Note: the PDK is modified. The flow below ran on IHP SG13G2 with a modified .lib file, in which the cells' delays, pin capacitances and power were randomly rescaled. The results are therefore not those of the original IHP SG13G2. The other PDK files (.lef, .gds, wire RC) are unchanged.

<file path="config.mk">
export PLATFORM = ihp-sg13g2
export DESIGN_NAME = alu_secuencial
export DESIGN_NICKNAME = d
export VERILOG_FILES = /design/src/rtl/alu_pkg.sv /design/src/rtl/alu_secuencial_unidad_iterativa.sv /design/src/rtl/alu_secuencial.sv
export SDC_FILE = /design/constraint.sdc
export NUM_CORES = 1
export LEC_CHECK = 0
export ABC_AREA = 1
export BUFFER_PORTS_ARGS = -buffer_cell sg13g2_buf_2
export CAP_MARGIN = 40
export CORE_MARGIN = 20
export CORE_UTILIZATION = 56
export DETAILED_ROUTE_END_ITERATION = 12
export GPL_TIMING_DRIVEN = 1
export LIB_FILES = /design/modified/sg13g2_stdcell_typ_1p20V_25C.lib
export MAX_ROUTING_LAYER = Metal4
export PLACE_DENSITY = 0.86
export SLEW_MARGIN = 20
export SYNTH_ARGS = -nofsm -noshare
export SYNTH_HDL_FRONTEND = slang
export SYNTH_SLANG_ARGS = --single-unit
</file>
<file path="constraint.sdc">
create_clock -name clk -period 0.93 [get_ports clk]
set_input_delay 0.279 -clock clk [delete_from_list [all_inputs] [get_ports clk]]
set_output_delay 0.279 -clock clk [all_outputs]
set_load 0.05 [all_outputs]
</file>
<file path="src/rtl/alu_pkg.sv">
// Shared types and constants for alu_secuencial: opcodes, FSM states, iterative-unit modes
// and the latency constants of the simple and iterative paths.
package alu_pkg;

    typedef enum logic [3:0] {
        OP_ADD = 4'b0000,
        OP_SUB = 4'b0001,
        OP_AND = 4'b0010,
        OP_OR  = 4'b0011,
        OP_XOR = 4'b0100,
        OP_SHL = 4'b0101,
        OP_SHR = 4'b0110,
        OP_MUL = 4'b0111,
        OP_DIV = 4'b1000,
        OP_MOD = 4'b1001
    } opcode_e;

    typedef enum logic [1:0] {
        REPOSO  = 2'b00,
        CALCULO = 2'b01,
        FIN     = 2'b10
    } estado_e;

    typedef enum logic {
        MODO_MUL = 1'b0,
        MODO_DIV = 1'b1
    } modo_e;

    localparam int LAT_SIMPLE = 1;

    function automatic int LAT_ITER(input int ancho_i);
        return ancho_i + 2;
    endfunction

endpackage

</file>
<file path="src/rtl/alu_secuencial_unidad_iterativa.sv">
// Shared shift-add multiplier / restoring divider. The start edge performs the first step,
// then one step per edge; {hi,lo} hold product or {remainder,quotient}. Divider under ALU_DIV_EN.
module unidad_iterativa
    import alu_pkg::*;
#(
    parameter int ancho = 3
) (
    input  logic         clk,
    input  logic         rst,
    input  logic         start,
    input  modo_e        modo,
    input  logic [ancho:0] a,
    input  logic [ancho:0] b,
    output logic [ancho:0] hi,
    output logic [ancho:0] lo,
    output logic         done
);

    localparam int W  = ancho + 1;
    localparam int CW = $clog2(W);
    localparam logic [CW-1:0] ULTIMO = CW'(W - 2);

    logic [ancho:0] acc_q, acc_d;
    logic [ancho:0] sh_q, sh_d;
    logic [ancho:0] opnd_q, opnd_d;
    modo_e          modo_q, modo_d;
    logic [CW-1:0]  cnt_q, cnt_d;
    logic           run_q, run_d;

    logic [ancho:0] src_acc_s, src_sh_s, src_opnd_s;
    modo_e          src_modo_s;
    logic [W:0]     mul_sum_s;
`ifdef ALU_DIV_EN
    logic [W:0]     div_sh_s, div_dif_s;
`endif

    assign hi   = acc_q;
    assign lo   = sh_q;
    assign done = run_q && (cnt_q == ULTIMO);

    // Step source is the fresh operands on start, otherwise the working registers.
    always_comb begin
        if (start) begin
            src_acc_s  = {W{1'b0}};
            src_sh_s   = a;
            src_opnd_s = b;
            src_modo_s = modo;
        end else begin
            src_acc_s  = acc_q;
            src_sh_s   = sh_q;
            src_opnd_s = opnd_q;
            src_modo_s = modo_q;
        end

        mul_sum_s = {1'b0, src_acc_s} + (src_sh_s[0] ? {1'b0, src_opnd_s} : {(W+1){1'b0}});
`ifdef ALU_DIV_EN
        div_sh_s  = {src_acc_s, src_sh_s[ancho]};
        div_dif_s = div_sh_s - {1'b0, src_opnd_s};
`endif

        acc_d  = acc_q;
        sh_d   = sh_q;
        opnd_d = src_opnd_s;
        modo_d = src_modo_s;
        cnt_d  = cnt_q;
        run_d  = run_q;

        if (start) begin
            cnt_d = {CW{1'b0}};
            run_d = 1'b1;
        end else if (run_q) begin
            cnt_d = cnt_q + CW'(1'b1);
            run_d = (cnt_q != ULTIMO);
        end else begin
            run_d = 1'b0;
        end

        if (start || run_q) begin
            if (src_modo_s == MODO_MUL) begin
                acc_d = mul_sum_s[W:1];
                sh_d  = {mul_sum_s[0], src_sh_s[ancho:1]};
            end else begin
`ifdef ALU_DIV_EN
                // A clear top bit means the trial subtraction did not go negative.
                if (!div_dif_s[W]) begin
                    acc_d = div_dif_s[ancho:0];
                    sh_d  = {src_sh_s[ancho-1:0], 1'b1};
                end else begin
                    acc_d = div_sh_s[ancho:0];
                    sh_d  = {src_sh_s[ancho-1:0], 1'b0};
                end
`else
                acc_d = acc_q;
                sh_d  = sh_q;
`endif
            end
        end else begin
            acc_d = acc_q;
            sh_d  = sh_q;
        end
    end

    // Working registers of the iterative datapath.
    always_ff @(posedge clk or posedge rst) begin
        if (rst) begin
            acc_q  <= {W{1'b0}};
            sh_q   <= {W{1'b0}};
            opnd_q <= {W{1'b0}};
            modo_q <= MODO_MUL;
            cnt_q  <= {CW{1'b0}};
            run_q  <= 1'b0;
        end else begin
            acc_q  <= acc_d;
            sh_q   <= sh_d;
            opnd_q <= opnd_d;
            modo_q <= modo_d;
            cnt_q  <= cnt_d;
            run_q  <= run_d;
        end
    end

endmodule

</file>
<file path="src/rtl/alu_secuencial.sv">
// Multi-cycle ALU feeding the flag controller: single-cycle ops, iterative MUL and
// (with ALU_DIV_EN defined) DIV/MOD, start/valid/busy handshake, registered outputs.
module alu_secuencial
    import alu_pkg::*;
#(
    parameter int ancho = 3
) (
    input  logic           clk,
    input  logic           rst,
    input  logic           inicio,
    input  logic [3:0]     opcode,
    input  logic [ancho:0] a,
    input  logic [ancho:0] b,
    output logic [ancho:0] resultado,
    output logic           carryOut,
    output logic           borrowOut,
    output logic           overflow,
    output logic           error,
    output logic           valido,
    output logic           ocupado
);

    localparam int W = ancho + 1;

    estado_e        estado_q, estado_d;
    logic [3:0]     op_q, op_d;
    logic [ancho:0] resultado_q, resultado_d;
    logic           carry_q, carry_d;
    logic           borrow_q, borrow_d;
    logic           ovf_q, ovf_d;
    logic           error_q, error_d;
    logic           valido_q, valido_d;
    logic           ocupado_q, ocupado_d;

    logic [ancho:0] res_s;
    logic           carry_s, borrow_s, ovf_s, error_s;
    logic           iter_s, escribe_s, start_s;
    modo_e          modo_s;
    logic [W:0]     suma_s, resta_s;
    logic [ancho:0] hi_s, lo_s;
    logic           done_s;

    assign suma_s  = {1'b0, a} + {1'b0, b};
    assign resta_s = {1'b0, a} - {1'b0, b};

    unidad_iterativa #(
        .ancho (ancho)
    ) u_iter (
        .clk   (clk),
        .rst   (rst),
        .start (start_s),
        .modo  (modo_s),
        .a     (a),
        .b     (b),
        .hi    (hi_s),
        .lo    (lo_s),
        .done  (done_s)
    );

    // Next-state, result selection and output update for accept and FIN edges.
    always_comb begin
        estado_d    = estado_q;
        op_d        = op_q;
        resultado_d = resultado_q;
        carry_d     = carry_q;
        borrow_d    = borrow_q;
        ovf_d       = ovf_q;
        error_d     = error_q;
        valido_d    = 1'b0;
        ocupado_d   = ocupado_q;
        res_s       = {W{1'b0}};
        carry_s     = 1'b0;
        borrow_s    = 1'b0;
        ovf_s       = 1'b0;
        error_s     = 1'b0;
        iter_s      = 1'b0;
        escribe_s   = 1'b0;
        start_s     = 1'b0;
        modo_s      = MODO_MUL;

        case (estado_q)
            REPOSO: begin
                if (inicio) begin
                    op_d      = opcode;
                    escribe_s = 1'b1;
                    case (opcode)
                        OP_ADD: begin
                            res_s   = suma_s[ancho:0];
                            carry_s = suma_s[W];
                            ovf_s   = (a[ancho] == b[ancho]) && (suma_s[ancho] != a[ancho]);
                        end
                        OP_SUB: begin
                            res_s    = resta_s[ancho:0];
                            borrow_s = resta_s[W];
                            ovf_s    = (a[ancho] != b[ancho]) && (resta_s[ancho] != a[ancho]);
                        end
                        OP_AND: res_s = a & b;
                        OP_OR:  res_s = a | b;
                        OP_XOR: res_s = a ^ b;
                        OP_SHL: begin
                            res_s   = {a[ancho-1:0], 1'b0};
                            carry_s = a[ancho];
                        end
                        OP_SHR: begin
                            res_s   = {1'b0, a[ancho:1]};
                            carry_s = a[0];
                        end
                        OP_MUL: iter_s = 1'b1;
`ifdef ALU_DIV_EN
                        OP_DIV, OP_MOD: begin
                            // Divide by zero is resolved at accept without starting the divider.
                            if (b == {W{1'b0}}) begin
                                error_s = 1'b1;
                                res_s   = (opcode == OP_DIV) ? {W{1'b1}} : a;
                            end else begin
                                iter_s = 1'b1;
                                modo_s = MODO_DIV;
                            end
                        end
`endif
                        default: error_s = 1'b1;
                    endcase
                    if (iter_s) begin
                        start_s   = 1'b1;
                        escribe_s = 1'b0;
                        estado_d  = CALCULO;
                        ocupado_d = 1'b1;
                    end else begin
                        estado_d = REPOSO;
                    end
                end else begin
                    estado_d = REPOSO;
                end
            end
            CALCULO: begin
                if (done_s) begin
                    estado_d = FIN;
                end else begin
                    estado_d = CALCULO;
                end
            end
            FIN: begin
                estado_d  = REPOSO;
                ocupado_d = 1'b0;
                escribe_s = 1'b1;
                case (op_q)
                    OP_MUL: begin
                        res_s   = lo_s;
                        carry_s = |hi_s;
                        ovf_s   = |hi_s;
                    end
`ifdef ALU_DIV_EN
                    OP_DIV: res_s = lo_s;
                    OP_MOD: res_s = hi_s;
`endif
                    default: error_s = 1'b1;
                endcase
            end
            default: begin
                estado_d  = REPOSO;
                ocupado_d = 1'b0;
            end
        endcase

        if (escribe_s) begin
            resultado_d = res_s;
            carry_d     = carry_s;
            borrow_d    = borrow_s;
            ovf_d       = ovf_s;
            error_d     = error_s;
            valido_d    = 1'b1;
        end else begin
            valido_d = 1'b0;
        end
    end

    // FSM state, captured opcode and registered outputs.
    always_ff @(posedge clk or posedge rst) begin
        if (rst) begin
            estado_q    <= REPOSO;
            op_q        <= 4'b0000;
            resultado_q <= {W{1'b0}};
            carry_q     <= 1'b0;
            borrow_q    <= 1'b0;
            ovf_q       <= 1'b0;
            error_q     <= 1'b0;
            valido_q    <= 1'b0;
            ocupado_q   <= 1'b0;
        end else begin
            estado_q    <= estado_d;
            op_q        <= op_d;
            resultado_q <= resultado_d;
            carry_q     <= carry_d;
            borrow_q    <= borrow_d;
            ovf_q       <= ovf_d;
            error_q     <= error_d;
            valido_q    <= valido_d;
            ocupado_q   <= ocupado_d;
        end
    end

    assign resultado = resultado_q;
    assign carryOut  = carry_q;
    assign borrowOut = borrow_q;
    assign overflow  = ovf_q;
    assign error     = error_q;
    assign valido    = valido_q;
    assign ocupado   = ocupado_q;

endmodule
</file>
<file path="ihp-sg13g2_excerpts/config.mk">
# From ihp-sg13g2/config.mk (excerpt)
# A value set with ?= is a default, which the design's own settings replace.
export DONT_USE_CELLS += \
sg13g2_lgcp_1 \
sg13g2_sighold \
sg13g2_slgcp_1 \
sg13g2_dfrbp_2
export IO_PLACER_V ?= Metal2
export IO_PLACER_H ?= Metal3
export CORE_MARGIN ?= 17.5
export PLACE_DENSITY ?= 0.65
export MIN_ROUTING_LAYER    ?= Metal2
export MAX_ROUTING_LAYER    ?= Metal5
</file>
<file path="ihp-sg13g2_excerpts/tech.lef">
# From ihp-sg13g2/lef/sg13g2_tech.lef (excerpt)
LAYER Metal1
  TYPE ROUTING ;
  DIRECTION HORIZONTAL ;
  PITCH 0.42 ;
  WIDTH 0.16 ;
END Metal1
LAYER Metal2
  TYPE ROUTING ;
  DIRECTION VERTICAL ;
  PITCH 0.48 ;
  WIDTH 0.20 ;
END Metal2
LAYER Metal3
  TYPE ROUTING ;
  DIRECTION HORIZONTAL ;
  PITCH 0.42 ;
  WIDTH 0.20 ;
END Metal3
LAYER Metal4
  TYPE ROUTING ;
  DIRECTION VERTICAL ;
  PITCH 0.48 ;
  WIDTH 0.20 ;
END Metal4
LAYER Metal5
  TYPE ROUTING ;
  DIRECTION HORIZONTAL ;
  PITCH 0.42 ;
  WIDTH 0.20 ;
END Metal5
# From ihp-sg13g2/lef/sg13g2_stdcell.lef (excerpt)
SITE CoreSite
  CLASS CORE ;
  SIZE 0.48 BY 3.78 ;
END CoreSite
</file>
<file path="ihp-sg13g2_excerpts/setRC.tcl">
# From ihp-sg13g2/setRC.tcl (excerpt)
# Resistance in kohm and capacitance in pF, per um of wire. Final timing uses extracted values instead.
set_layer_rc -layer Metal2 -resistance 2.53519E-03 -capacitance 1.69121E-04
set_layer_rc -layer Metal3 -resistance 1.54329E-03 -capacitance 1.82832E-04
set_layer_rc -layer Metal4 -resistance 6.31424E-04 -capacitance 1.66454E-04
set_layer_rc -layer Metal5 -resistance 6.84051E-04 -capacitance 8.57431E-05
set_wire_rc -signal -resistance 2.07259E-03 -capacitance 1.73072E-04
set_wire_rc -clock -resistance 2.48603E-03 -capacitance 1.44812E-04
</file>
<file path="ihp-sg13g2_excerpts/modified/cells.lib">
/* Modified .lib (not the original IHP SG13G2 values) */
/* Excerpt of the modified library that the flow read. It holds, for a selection of cell families,
   the type with the most instances after synthesis (run 1). It also covers part of the worst setup
   path after layout (run 1). Some of that path's arcs have their delay table, with only the index
   points near the path's slews and loads. Of an arc's conditions, only those that set its delay on
   the path are kept. The other tables are samples, cut to their first index points. Other cells,
   attributes and tables are omitted. */
/* /design/modified/sg13g2_stdcell_typ_1p20V_25C.lib (modified) */
library (sg13g2_stdcell_typ_1p20V_25C) {
  delay_model : table_lookup;
  capacitive_load_unit (1,pf);
  leakage_power_unit : "1pW";
  time_unit : "1ns";
  voltage_unit : "1V";
  input_threshold_pct_fall : 50;
  input_threshold_pct_rise : 50;
  nom_voltage : 1.2;
  output_threshold_pct_fall : 50;
  output_threshold_pct_rise : 50;
  slew_lower_threshold_pct_fall : 20;
  slew_lower_threshold_pct_rise : 20;
  slew_upper_threshold_pct_fall : 80;
  slew_upper_threshold_pct_rise : 80;
  power_lut_template (POWER_7x7ds1) {
    variable_1 : input_transition_time;
    variable_2 : total_output_net_capacitance;
  }
  lu_table_template (TIMING_DELAY_7x7ds1) {
    variable_1 : input_net_transition;
    variable_2 : total_output_net_capacitance;
  }
  power_lut_template (passive_POWER_7x1ds1) {
    variable_1 : input_transition_time;
  }
  cell (sg13g2_a21oi_1) {
    area : 9.072;
    cell_leakage_power : 139.662;
    pin (Y) {
      direction : "output";
      function : "!((A1*A2)+B1)";
      timing () {
        related_pin : "A1";
        timing_sense : negative_unate;
        timing_type : combinational;
        cell_rise (TIMING_DELAY_7x7ds1) {
          index_1 ("0.0186, 0.0966");
          index_2 ("0.001, 0.0234");
          values ( \
            "0.0272079, 0.103648", \
            "0.0421357, 0.122474" \
          );
        }
      }
    }
    pin (A1) {
      direction : "input";
      capacitance : 0.00247141;
    }
    pin (A2) {
      direction : "input";
      capacitance : 0.00250058;
    }
    pin (B1) {
      direction : "input";
      capacitance : 0.0023602;
    }
  }
  cell (sg13g2_buf_4) {
    area : 14.5152;
    cell_leakage_power : 492.537;
    pin (X) {
      direction : "output";
      function : "A";
      timing () {
        related_pin : "A";
        timing_sense : positive_unate;
        timing_type : combinational;
        cell_fall (TIMING_DELAY_7x7ds1) {
          index_1 ("0.0186, 0.0966, 0.174");
          index_2 ("0.001, 0.0936");
          values ( \
            "0.0468334, 0.0949845", \
            "0.0748838, 0.123791", \
            "0.0933937, 0.143866" \
          );
        }
      }
    }
    pin (A) {
      direction : "input";
      capacitance : 0.00336896;
    }
  }
  cell (sg13g2_dfrbpq_1) {
    area : 48.9888;
    cell_leakage_power : 944.455;
    pin (Q) {
      direction : "output";
      function : "IQ";
      timing () {
        related_pin : "CLK";
        timing_sense : non_unate;
        timing_type : rising_edge;
        cell_rise (TIMING_DELAY_7x7ds1) {
          index_1 ("0.0186, 0.0966, 0.174");
          index_2 ("0.001, 0.0234, 0.039");
          values ( \
            "0.0984766, 0.13958, 0.166869", \
            "0.122146, 0.163612, 0.190974", \
            "0.138318, 0.179707, 0.207063" \
          );
        }
      }
    }
    pin (CLK) {
      direction : "input";
      capacitance : 0.00207726;
      internal_power () {
        rise_power (passive_POWER_7x1ds1) {
          index_1 ("0.0186, 0.0966");
          values ( \
            "0.0112677, 0.0108737" \
          );
        }
      }
    }
    pin (D) {
      direction : "input";
      capacitance : 0.00106471;
    }
    pin (RESET_B) {
      direction : "input";
      capacitance : 0.00381499;
    }
    ff (IQ,IQN) {
      clear : "RESET_B'";
      clocked_on : "CLK";
      next_state : "D";
    }
  }
  cell (sg13g2_inv_1) {
    area : 5.4432;
    cell_leakage_power : 96.3949;
    pin (Y) {
      direction : "output";
      function : "!(A)";
    }
    pin (A) {
      direction : "input";
      capacitance : 0.00235131;
    }
  }
  cell (sg13g2_inv_2) {
    area : 7.2576;
    pin (Y) {
      direction : "output";
      function : "!(A)";
      timing () {
        related_pin : "A";
        timing_sense : negative_unate;
        timing_type : combinational;
        cell_rise (TIMING_DELAY_7x7ds1) {
          index_1 ("0.0186, 0.0966");
          index_2 ("0.001, 0.0468, 0.078");
          values ( \
            "0.0141266, 0.0665987, 0.100764", \
            "0.0265942, 0.100106, 0.135641" \
          );
        }
      }
    }
    pin (A) {
      direction : "input";
      capacitance : 0.0046534;
    }
  }
  cell (sg13g2_nand2_1) {
    area : 7.2576;
    cell_leakage_power : 125.118;
    pin (Y) {
      direction : "output";
      function : "!(A*B)";
      timing () {
        related_pin : "A";
        timing_sense : negative_unate;
        timing_type : combinational;
        cell_fall (TIMING_DELAY_7x7ds1) {
          index_1 ("0.0186, 0.0966");
          index_2 ("0.001, 0.0234");
          values ( \
            "0.0177881, 0.0732438", \
            "0.0312294, 0.0977034" \
          );
        }
      }
      internal_power () {
        related_pin : "B";
        rise_power (POWER_7x7ds1) {
          index_1 ("0.0186, 0.0966");
          index_2 ("0.001, 0.0234, 0.039");
          values ( \
            "0.00113171, 0.00121731, 0.00120299", \
            "0.0010432, 0.00113833, 0.00114134" \
          );
        }
      }
    }
    pin (A) {
      direction : "input";
      capacitance : 0.00259734;
    }
    pin (B) {
      direction : "input";
      capacitance : 0.00268031;
    }
  }
  cell (sg13g2_nor2_1) {
    area : 7.2576;
    cell_leakage_power : 119.41;
    pin (Y) {
      direction : "output";
      function : "!(A+B)";
      internal_power () {
        related_pin : "B";
        rise_power (POWER_7x7ds1) {
          index_1 ("0.0186, 0.0966, 0.174");
          index_2 ("0.001, 0.0234, 0.039");
          values ( \
            "0.00133116, 0.00158014, 0.00158163", \
            "0.00128145, 0.00142919, 0.00145036", \
            "0.00137328, 0.00141601, 0.00142736" \
          );
        }
      }
    }
    pin (A) {
      direction : "input";
      capacitance : 0.00246295;
    }
    pin (B) {
      direction : "input";
      capacitance : 0.00236444;
    }
  }
  cell (sg13g2_nor2b_1) {
    area : 9.072;
    pin (Y) {
      direction : "output";
      function : "!(A+!B_N)";
      timing () {
        related_pin : "A";
        timing_sense : negative_unate;
        timing_type : combinational;
        cell_fall (TIMING_DELAY_7x7ds1) {
          index_1 ("0.0186, 0.0966");
          index_2 ("0.001, 0.0234, 0.039");
          values ( \
            "0.012463, 0.0420161, 0.0616803", \
            "0.0245551, 0.0682792, 0.0896513" \
          );
        }
      }
    }
    pin (A) {
      direction : "input";
      capacitance : 0.00236802;
    }
    pin (B_N) {
      direction : "input";
      capacitance : 0.0018354;
    }
  }
  cell (sg13g2_o21ai_1) {
    area : 9.072;
    cell_leakage_power : 253.28;
    pin (Y) {
      direction : "output";
      function : "!((A1+A2)*B1)";
      timing () {
        related_pin : "A1";
        timing_sense : negative_unate;
        timing_type : combinational;
        cell_rise (TIMING_DELAY_7x7ds1) {
          index_1 ("0.0186, 0.0966, 0.174");
          index_2 ("0.001, 0.0234, 0.039");
          values ( \
            "0.0407733, 0.136412, 0.2019", \
            "0.0581625, 0.15618, 0.22184", \
            "0.0694692, 0.173097, 0.238997" \
          );
        }
      }
    }
    pin (A1) {
      direction : "input";
      capacitance : 0.00293325;
    }
    pin (A2) {
      direction : "input";
      capacitance : 0.00290632;
    }
    pin (B1) {
      direction : "input";
      capacitance : 0.00279238;
    }
  }
  cell (sg13g2_xnor2_1) {
    area : 14.5152;
    cell_leakage_power : 231.773;
    pin (Y) {
      direction : "output";
      function : "!(A^B)";
    }
    pin (A) {
      direction : "input";
      capacitance : 0.00387904;
    }
    pin (B) {
      direction : "input";
      capacitance : 0.00351093;
    }
  }
  cell (sg13g2_xor2_1) {
    area : 14.5152;
    pin (X) {
      direction : "output";
      function : "(A^B)";
      timing () {
        related_pin : "B";
        timing_sense : positive_unate;
        timing_type : combinational;
        when : "!A";
        cell_rise (TIMING_DELAY_7x7ds1) {
          index_1 ("0.0186, 0.0966");
          index_2 ("0.001, 0.0234");
          values ( \
            "0.0688701, 0.187079", \
            "0.0976819, 0.217889" \
          );
        }
      }
    }
    pin (A) {
      direction : "input";
      capacitance : 0.00396424;
    }
    pin (B) {
      direction : "input";
      capacitance : 0.00354357;
    }
  }
}
</file>
(results with the modified .lib)
**Use of the excerpt's cells after synthesis (run 1)**

Instances and area:

| library cell | count | area (µm²) |
|---|---|---|
| nand2_1 | 62 | 450.0 |
| inv_1 | 41 | 223.2 |
| nor2_1 | 38 | 275.8 |
| dfrbpq_1 | 32 | 1567.6 |
| o21ai_1 | 19 | 172.4 |
| a21oi_1 | 13 | 117.9 |
| nor2b_1 | 9 | 81.6 |
| xnor2_1 | 3 | 43.5 |
| xor2_1 | 2 | 29.0 |
| inv_2 | 2 | 14.5 |
| buf_4 | 1 | 14.5 |
| other types (12) | 54 | 566.0 |
| total | 276 | 3556.1 |

**Cell delays on the worst setup path of the routed design (run 1)**

Extracted parasitics: loads include the wires, and delays are computed at the effective capacitance, not at the whole load.

- Path type: input-to-reg
- Arrival at the input port: 0.2790 ns

Arc by arc:

| library cell | timing arc | edges | wire delay to the input (ns) | input slew (ns) | fanout | load capacitance (pF) | arc delay (ns) |
|---|---|---|---|---|---|---|---|
| buf_2 | A -> X | fall -> fall | 0.0001 | 0.0001 | 2 | 0.0083 | 0.0466 |
| inv_2 | A -> Y | fall -> rise | 0.0001 | 0.0187 | 3 | 0.0127 | 0.0275 |
| nand2_1 | A -> Y | rise -> fall | 0.0002 | 0.0253 | 2 | 0.0104 | 0.0424 |
| nor2_2 | B -> Y | fall -> rise | 0.0001 | 0.0407 | 2 | 0.0107 | 0.0387 |
| nand2_2 | A -> Y | rise -> fall | 0.0001 | 0.0357 | 2 | 0.0092 | 0.0301 |
| buf_4 | A -> X | fall -> fall | 0.0001 | 0.0249 | 7 | 0.0304 | 0.0641 |
| nand2_1 | A -> Y | fall -> rise | 0.0004 | 0.0276 | 1 | 0.0030 | 0.0184 |
| nand2_1 | A -> Y | rise -> fall | 0.0000 | 0.0165 | 5 | 0.0201 | 0.0642 |
| nand2_1 | B -> Y | fall -> rise | 0.0002 | 0.0716 | 2 | 0.0106 | 0.0451 |
| xor2_1 | B -> X | rise -> rise | 0.0001 | 0.0371 | 2 | 0.0109 | 0.1280 |
| nor2b_1 | B_N -> Y | rise -> rise | 0.0002 | 0.1051 | 2 | 0.0087 | 0.0871 |
| nor2b_1 | A -> Y | rise -> fall | 0.0001 | 0.0498 | 1 | 0.0034 | 0.0211 |
| nand2_1 | A -> Y | fall -> rise | 0.0000 | 0.0149 | 1 | 0.0032 | 0.0165 |
| nand2_1 | A -> Y | rise -> fall | 0.0000 | 0.0157 | 1 | 0.0016 | 0.0188 |

- Arrival: 0.9294 ns
- Required time: 1.0094 ns
- Path slack: 0.0799 ns

(results with the modified .lib)
==> impl_metrics.env, run 1 <==
export IMPL_via_per_inst=5.79
export IMPL_syn_nets=291
export IMPL_ys_seq_area_share_pct=44.1
export IMPL_die_h_um=120
export IMPL_rsz0062_at_grt="false"
export IMPL_finalNetCount=350
export IMPL_drive_gt1_share_pct=12.3
export IMPL_cts_path_max_buffers=2
export IMPL_fanout_violations=0
export IMPL_slew_violations=0
export IMPL_relSlewSlack_pct=93.9
export IMPL_critPathKind="input pin to flip-flop"
export IMPL_yosysUniqueCellTypes=23
export IMPL_critPathMaxFanout=7
export IMPL_dieArea_mm2=0.0143
export IMPL_port_buffers=24
export IMPL_fill_cells=302
export IMPL_status="finished, final reports clean"
export IMPL_wl_um=6760
export IMPL_grt_pass1_vias=1947
export IMPL_ctsHoldBuffers=0
export IMPL_synthToLayoutAreaGrowth_pct=14.8
export IMPL_postCtsSetupBuffers=0
export IMPL_hold_ws_ns=0.173
export IMPL_cts_root_buf="buf_4"
export IMPL_p_leak_nw=240
export IMPL_numCtsBuffers=9
export IMPL_grt_antenna_before_repair=0
export IMPL_cts_tree="built"
export IMPL_gp_congestion=0.553
export IMPL_first_pass_iters=4
export IMPL_p_per_area_mw_per_mm2=1120
export IMPL_path_clk_slew_ns=0.02
export IMPL_ant_nets=0
export IMPL_fmax_ghz=1.18
export IMPL_endpoint_kind="flip-flop"
export IMPL_tapCellCount=0
export IMPL_yosysWarnings=1
export IMPL_grt_usage_pct=9.83
export IMPL_hpwl_um=5600
export IMPL_final_area_mm2=0.00408
export IMPL_start_util_pct=59.4
export IMPL_io_pins=25
export IMPL_clock_sinks=32
export IMPL_rows=20
export IMPL_synth_cells=276
export IMPL_num_vias=1929
export IMPL_die_w_um=120
export IMPL_tightest_slew_ns=0.154
export IMPL_min_period_over_period_pct=91.4
export IMPL_finalHoldViolCount=0
export IMPL_period_needed_ns=0.850
export IMPL_insertion_delay_ns=0.15
export IMPL_grt_max_degree=9
export IMPL_grt_overflow=0
export IMPL_ys_seq_elements=32
export IMPL_hold_class="flip-flop to flip-flop"
export IMPL_cap_violations=0
export IMPL_ff_latch_area_mm2=0.00157
export IMPL_cp_start_kind="input pin"
export IMPL_drc=0
export IMPL_synth_main_ff_cell="dfrbpq_1"
export IMPL_synth_area_per_cell_um2=12.9
export IMPL_cts_resized=0
export IMPL_ir_worst_vdd_v=0.0127
export IMPL_core_area_mm2=0.00599
export IMPL_arrival_ns=0.93
export IMPL_synth_area_mm2=0.00356
export IMPL_finClkSkew_ns=0.00761
export IMPL_multi_input_area_mm2=0.00173
export IMPL_routedWlPerCell_um=20.3
export IMPL_setup_violations=0
export IMPL_htree_levels=3
export IMPL_drt_first_iter_violations=103
export IMPL_grt_pass1_wl_um=11200
export IMPL_cp_required_ns=1.01
export IMPL_diodes=0
export IMPL_place_area_mm2=0.00395
[area by class of cell]
class | instances | share of cell area, %
flip-flops and latches | 32 | 38.4
clock buffers | 9 | 3.20
multi-input cells | 199 | 42.4
repair buffers | 50 | 10.2
inverters | 43 | 5.82
[report_power, final]
group          internal, mW  total (mW)  switching (mW)
clock network         0.251       0.521           0.270
registers              2.64        2.81           0.172
logic                 0.391        1.23           0.835
total                  3.28        4.55            1.28
[worst paths after layout]
kind                               from              end  slack [ns]  cells past startpoint
setup / recovery              opcode[3]     u_iter.hi[2]        0.08                     14
hold / removal             u_iter.run_q  u_iter.cnt_q[0]        0.17                      2
setup reg to reg            estado_q[0]     u_iter.hi[2]        0.15                     10
hold reg to reg            u_iter.run_q  u_iter.cnt_q[0]        0.17                      2
max in group asynchronous           rst     u_iter.hi[0]        0.38                      3
min in group asynchronous           rst  u_iter.cnt_q[0]        0.36                      2
[metrics by stage]
step	power (mW)	setup slack [ns]	setup TNS, ns	instances	utilization [%]
floorplan	3.64	0.0696	0	276	-
global placement	3.98	0.0191	0	324	66.0
detailed placement	4.05	-0.0638	-0.121	324	66.0
CTS	4.56	0.0908	0	333	68.2
global route	4.80	0.0551	0	333	68.2
finish	4.55	0.0799	0	333	68.2
[layer usage]
metal,global-route usage [%],wire length [µm],vias up
Metal1,-,-,1038
Metal2,19.1,3740,836
Metal4,0,269,0
Metal5,-,0,-
Metal3,10.2,2760,55
[Yosys cell counts (3+ instances only)]
library cell	instances	share of area (%)
nand2_1	62	13
a21oi_1	13	3.3
nor2_1	38	7.8
dfrbpq_1	32	44
nor2b_1	9	2.3
a221oi_1	5	2.0
xnor2_1	3	1.2
nor3_1	8	2.0
nor4_1	5	1.5
a22oi_1	3	0.92
inv_1	41	6.3
nand2b_1	7	1.8
o21ai_1	19	4.8
nand3_1	13	3.3
nand4_1	4	1.2
nand3b_1	5	1.8
[worst max-delay path, cell delays in order]
cell	delay, ns
buf_2	0.05
inv_2	0.03
nand2_1	0.04
nor2_2	0.04
nand2_2	0.03
buf_4	0.06
nand2_1	0.02
nand2_1	0.06
nand2_1	0.05
xor2_1	0.13
nor2b_1	0.09
nor2b_1	0.02
nand2_1	0.02
nand2_1	0.02
[placed cells by master (no fill, tap or decap)]
cell type / n
buf_1: 23
nor2_1: 38
inv_1: 41
buf_2: 26
nor4_1: 5
a221oi_1: 5
nand2b_1: 7
inv_2: 2
nand2_1: 62
nand3_1: 13
buf_4: 10
nand2_2: 1
a21oi_1: 13
nand3b_1: 5
o21ai_1: 19
nor3_2: 1
xnor2_1: 3
nor2_2: 1
nor2b_1: 9
xor2_1: 2
nand4_1: 4
nor3_1: 8
a22oi_1: 3
dfrbpq_1: 32
[state kept, by name, indices dropped and copies added (netlist names), 2 cells and up]
register and cells:
estado_q 2, op_q 4, resultado 4, u_iter.cnt_q 2
u_iter.hi 4, u_iter.lo 4, u_iter.opnd_q 4
[cell families after synthesis]
group | count (synthesis) | share of synthesized area, %
buf+inv | 45 | 7.30
xor+xnor | 5 | 2.04
compound gates | 40 | 11.1
flops | 32 | 44.1
simple gates | 154 | 35.5
No activity file was read; power rests on OpenSTA's default activity.
==> run 2, diff against run 1 <==
--- a/config.mk
+++ b/config.mk
@@ -19,3 +19,4 @@
 export SYNTH_ARGS = -nofsm -noshare
 export SYNTH_HDL_FRONTEND = slang
 export SYNTH_SLANG_ARGS = --single-unit
+export TNS_END_PERCENT = 30
==> constraint.sdc (replaced) <==
create_clock -name clk -period 0.93 [get_ports clk]
set_input_delay 0.1395 -clock clk [delete_from_list [all_inputs] [get_ports clk]]
set_output_delay 0.1395 -clock clk [all_outputs]
set_load 0.05 [all_outputs]
(results with the modified .lib)
==> run 2 against run 1 <==
- global-route usage is 0.14 points lower
- sequential cell count stayed put
- final area is 3.2% lower
- wire length is 4.6% lower
- clock power is 4.4% lower
- largest cell class unchanged
- maximum frequency is 4.8% higher
- non-clock buffer count is 17 lower
- utilization is 2.2 points lower
==> impl_metrics.env, run 2 (synthesis gave the netlist of run 1 again) <==
export IMPL_multi_input_area_mm2=0.00173
export IMPL_critPathMaxFanout=6
export IMPL_r2r_end="u_iter.hi[2]"
export IMPL_ant_nets=0
export IMPL_place_area_mm2=0.00382
export IMPL_hold_class="input pin to flip-flop"
export IMPL_cp_required_ns=1.01
export IMPL_path_clk_slew_ns=0.03
export IMPL_cts_root_buf="buf_4"
export IMPL_diodes=0
export IMPL_grt_antenna_before_repair=0
export IMPL_tightest_slew_ns=0.147
export IMPL_critPathKind="flip-flop to flip-flop"
export IMPL_ir_worst_vdd_v=0.0123
export IMPL_die_w_um=120
export IMPL_fill_cells=326
export IMPL_cp_start_kind="flip-flop"
export IMPL_arrival_ns=0.89
export IMPL_fanout_violations=0
export IMPL_wl_um=6450
export IMPL_worstRegToRegCells=10
export IMPL_cap_violations=0
export IMPL_io_pins=25
export IMPL_setup_violations=0
export IMPL_insertion_delay_ns=0.15
export IMPL_cts_tree="built"
export IMPL_tapCellCount=0
export IMPL_die_h_um=120
export IMPL_r2r_start="estado_q[0]"
export IMPL_slew_violations=0
export IMPL_core_area_mm2=0.00599
export IMPL_cts_path_max_buffers=2
export IMPL_grt_pass1_vias=1856
export IMPL_drive_gt1_share_pct=12.3
export IMPL_startpoint="estado_q[0]"
export IMPL_r2r_setup_slack_ns=0.12
export IMPL_fmax_ghz=1.23
export IMPL_cts_resized=0
export IMPL_p_per_area_mw_per_mm2=1140
export IMPL_rsz0062_at_grt="false"
export IMPL_crit_path_end="u_iter.hi[2]"
export IMPL_num_vias=1880
export IMPL_dieArea_mm2=0.0143
export IMPL_finalNetCount=333
export IMPL_grt_pass1_wl_um=11000
export IMPL_grt_usage_pct=9.69
export IMPL_postCtsSetupBuffers=0
export IMPL_start_util_pct=59.4
export IMPL_ctsHoldBuffers=0
export IMPL_rows=20
export IMPL_grt_overflow=0
export IMPL_gp_congestion=0.557
export IMPL_p_leak_nw=244
export IMPL_status="finished, final reports clean"
export IMPL_grt_max_degree=9
export IMPL_first_pass_iters=6
export IMPL_ff_latch_area_mm2=0.00157
export IMPL_period_needed_ns=0.811
export IMPL_endpoint_kind="flip-flop"
export IMPL_final_cell_mix="62 x nand2_1, 41 x inv_1, 38 x nor2_1, 32 x dfrbpq_1, 25 x buf_2"
export IMPL_synthToLayoutAreaGrowth_pct=11.1
export IMPL_routedWlPerCell_um=20.4
export IMPL_finClkSkew_ns=0.00213
export IMPL_fin_tns_setup_ns=0
export IMPL_drt_first_iter_violations=107
export IMPL_hpwl_um=5300
export IMPL_final_area_mm2=0.00395
export IMPL_clock_sinks=32
export IMPL_htree_levels=3
export IMPL_min_period_over_period_pct=87.2
export IMPL_layout_commonest_cell="nand2_1"
export IMPL_finalHoldViolCount=0
export IMPL_relSlewSlack_pct=94.1
export IMPL_numCtsBuffers=9
export IMPL_via_per_inst=5.95
export IMPL_port_buffers=24
export IMPL_drc=0
run 2: cell count changes in the layout (fill, tap and decap cells not counted), sizes merged:
cell | previous run | this run
buf | 59 | 42
run 2: per-layer routing:
layer / vias up / track usage [%] / wire (µm)
Metal5: - / - / 0
Metal4: 0 / 0 / 165
Metal3: 32 / 8.96 / 2570
Metal2: 845 / 20.3 / 3720
Metal1: 1003 / - / -
run 2: how the worst min path moves through the flow:
| stage | slack (ns) | from | cells past startpoint | to |
|---|---|---|---|---|
| floorplan | 0.16 | u_iter.opnd_q[1] | 2 | u_iter.opnd_q[1] |
| global placement | 0.17 | op_q[0] | 2 | op_q[0] |
| detailed placement | 0.17 | op_q[0] | 2 | op_q[0] |
| CTS | 0.12 | opcode[2] | 3 | op_q[2] |
| global route | 0.12 | inicio | 3 | valido |
| finish | 0.12 | opcode[2] | 3 | op_q[2] |
run 2: per-stage QoR:
stage / cells / utilization [%] / setup WS [ns] / hold slack, ns / total power [mW]
after floorplan: 276 / - / 0.209 / 0.158 / 3.64
after global placement: 307 / 63.8 / 0.0638 / 0.168 / 3.96
after detailed placement: 307 / 63.8 / 0.0372 / 0.168 / 4.01
after CTS: 316 / 66.0 / 0.119 / 0.115 / 4.52
after global routing: 316 / 66.0 / 0.0301 / 0.119 / 4.77
final: 316 / 66.0 / 0.119 / 0.122 / 4.49
run 2: worst max-delay path, stage by stage (launching register included):
cell and delay (ns):
dfrbpq_1 0.12, nor3_2 0.12, buf_1 0.12, nand3_1 0.07, nand2_1 0.05, nand2_1 0.05, xor2_1 0.10, nor2b_1 0.05
nor2b_1 0.03, nand2_1 0.03, nand2_1 0.01
run 2: area by class of cell:
type | count | share of cell area, %
multi-input cells | 199 | 43.8
flip-flops and latches | 32 | 39.7
repair buffers | 33 | 7.21
inverters | 43 | 6.02
clock buffers | 9 | 3.31
run 2: power by group:
group          total [mW]  switching [mW]  internal (mW)
Sequential           2.81           0.173           2.64
Combinational        1.18           0.810          0.372
Clock               0.498           0.248          0.250
==> run 3, diff against run 2 <==
--- a/config.mk
+++ b/config.mk
@@ -10,11 +10,12 @@
 export CAP_MARGIN = 40
 export CORE_MARGIN = 20
 export CORE_UTILIZATION = 56
+export CTS_BUF_LIST = sg13g2_buf_16
 export DETAILED_ROUTE_END_ITERATION = 12
 export GPL_TIMING_DRIVEN = 1
 export LIB_FILES = /design/modified/sg13g2_stdcell_typ_1p20V_25C.lib
 export MAX_ROUTING_LAYER = Metal4
-export PLACE_DENSITY = 0.86
+export PLACE_DENSITY = 0.78
 export SLEW_MARGIN = 20
 export SYNTH_ARGS = -nofsm -noshare
 export SYNTH_HDL_FRONTEND = slang
(results with the modified .lib)
==> run 3 against run 2 <==
- setup slack better by 0.071 ns
- global-route usage about the same
- via count down 2.1%
- clock skew about the same
- clock-buffer cell count unchanged
- non-clock buffer count up 3
- die area unchanged
- critical path depth up 3
- power up 20%
- largest power group unchanged
==> impl_metrics.env, run 3 (synthesis gave the netlist of run 1 again) <==
export IMPL_finalNetCount=336
export IMPL_drive_gt1_share_pct=11.9
export IMPL_diodes=0
export IMPL_final_cell_mix="62 x nand2_1, 41 x inv_1, 38 x nor2_1, 32 x dfrbpq_1, 24 x buf_2"
export IMPL_cts_root_buf="buf_16"
export IMPL_place_area_mm2=0.00384
export IMPL_finalHoldViolCount=0
export IMPL_grt_overflow=0
export IMPL_fanout_violations=0
export IMPL_cts_resized=0
export IMPL_cp_start_kind="flip-flop"
export IMPL_grt_pass1_vias=1835
export IMPL_final_cells=319
export IMPL_clock_sinks=32
export IMPL_dieArea_mm2=0.0143
export IMPL_dp_cells=310
export IMPL_worst_slack_ns=0.190
export IMPL_fin_tns_setup_ns=0
export IMPL_port_buffers=24
export IMPL_period_needed_ns=0.740
export IMPL_min_period_over_period_pct=79.6
export IMPL_num_vias=1841
export IMPL_tapCellCount=0
export IMPL_grt_usage_pct=9.70
export IMPL_final_area_mm2=0.00425
export IMPL_cts_path_max_buffers=2
export IMPL_critPathKind="flip-flop to flip-flop"
export IMPL_setup_violations=0
export IMPL_numCtsBuffers=9
export IMPL_hold_ws_ns=0.162
export IMPL_cts_tree="built"
export IMPL_layout_commonest_cell="nand2_1"
export IMPL_hpwl_um=5300
export IMPL_ff_latch_area_mm2=0.00157
export IMPL_arrival_ns=0.78
export IMPL_fmax_ghz=1.35
export IMPL_fill_cells=292
export IMPL_drc=0
export IMPL_tightest_slew_ns=0.142
export IMPL_rows=20
export IMPL_p_leak_nw=229
export IMPL_die_w_um=120
export IMPL_ant_nets=0
export IMPL_via_per_inst=5.77
export IMPL_io_pins=25
export IMPL_first_pass_iters=4
export IMPL_relSlewSlack_pct=94.3
export IMPL_routedWlPerCell_um=20.4
export IMPL_die_h_um=120
export IMPL_place_ws_ns=0.0869
export IMPL_cp_required_ns=0.97
export IMPL_drt_first_iter_violations=70
export IMPL_wl_um=6500
export IMPL_cap_violations=0
export IMPL_status="finished, final reports clean"
export IMPL_grt_antenna_before_repair=0
export IMPL_p_per_area_mw_per_mm2=1270
export IMPL_grt_max_degree=9
export IMPL_critPathMaxFanout=6
export IMPL_endpoint_kind="flip-flop"
export IMPL_htree_levels=3
export IMPL_ir_worst_vdd_v=0.0113
export IMPL_rsz0062_at_grt="false"
export IMPL_postCtsSetupBuffers=0
export IMPL_insertion_delay_ns=0.11
export IMPL_slew_violations=0
export IMPL_gp_congestion=0.582
export IMPL_wl_metal2_um=3760
export IMPL_hold_class="input pin to flip-flop"
export IMPL_path_clk_slew_ns=0.01
export IMPL_multi_input_area_mm2=0.00173
export IMPL_total_power_mw=5.40
export IMPL_start_util_pct=59.4
export IMPL_final_util_pct=70.9
export IMPL_ctsHoldBuffers=0
export IMPL_synthToLayoutAreaGrowth_pct=19.4
export IMPL_core_area_mm2=0.00599
export IMPL_metal3_wirelength_um=2640
export IMPL_metal4_length_um=111
export IMPL_grt_pass1_wl_um=11000
export IMPL_finClkSkew_ns=0.00258
==> run 3: path summary, 6_finish.rpt <==
path,from,end,slack [ns],cells past startpoint
max,estado_q[0],u_iter.hi[2],0.19,13
max in group asynchronous,rst,u_iter.lo[0],0.51,3
min,opcode[2],op_q[2],0.16,3
min reg2reg,op_q[0],op_q[0],0.17,2
max reg2reg,estado_q[0],u_iter.hi[2],0.19,13
min in group asynchronous,rst,valido,0.25,2
==> run 3: critical path, cell delays in order (launching register included) <==
cell,delay (ns)
dfrbpq_1,0.12
nor3_2,0.07
buf_1,0.11
nand3_1,0.06
nand2_1,0.05
nand2_1,0.04
nor2_1,0.04
a21oi_1,0.02
nor2b_1,0.04
nor2b_1,0.02
nor2b_1,0.04
nor2b_1,0.02
nand2_1,0.02
nand2_1,0.02
==> run 3: final cells by class <==
class	count	share of cell area, %
sequential	32	36.9
timing repair buffer	36	7.18
clock buffer	9	9.61
multi-input combinational	199	40.7
inverter	43	5.60
==> run 3: report_power, final <==
part / switching [mW] / internal, mW / total (mW)
Sequential: 0.168 / 2.64 / 2.81
Clock: 0.406 / 0.995 / 1.40
Combinational: 0.814 / 0.374 / 1.19
Total: 1.39 / 4.01 / 5.40
==> run 3: layer usage <==
metal,GRT usage [%],vias up,part of all wire (%)
Metal1,-,1006,-
Metal2,19.5,810,58
Metal3,9.59,25,41
Metal4,0,0,1.7
Metal5,-,-,0
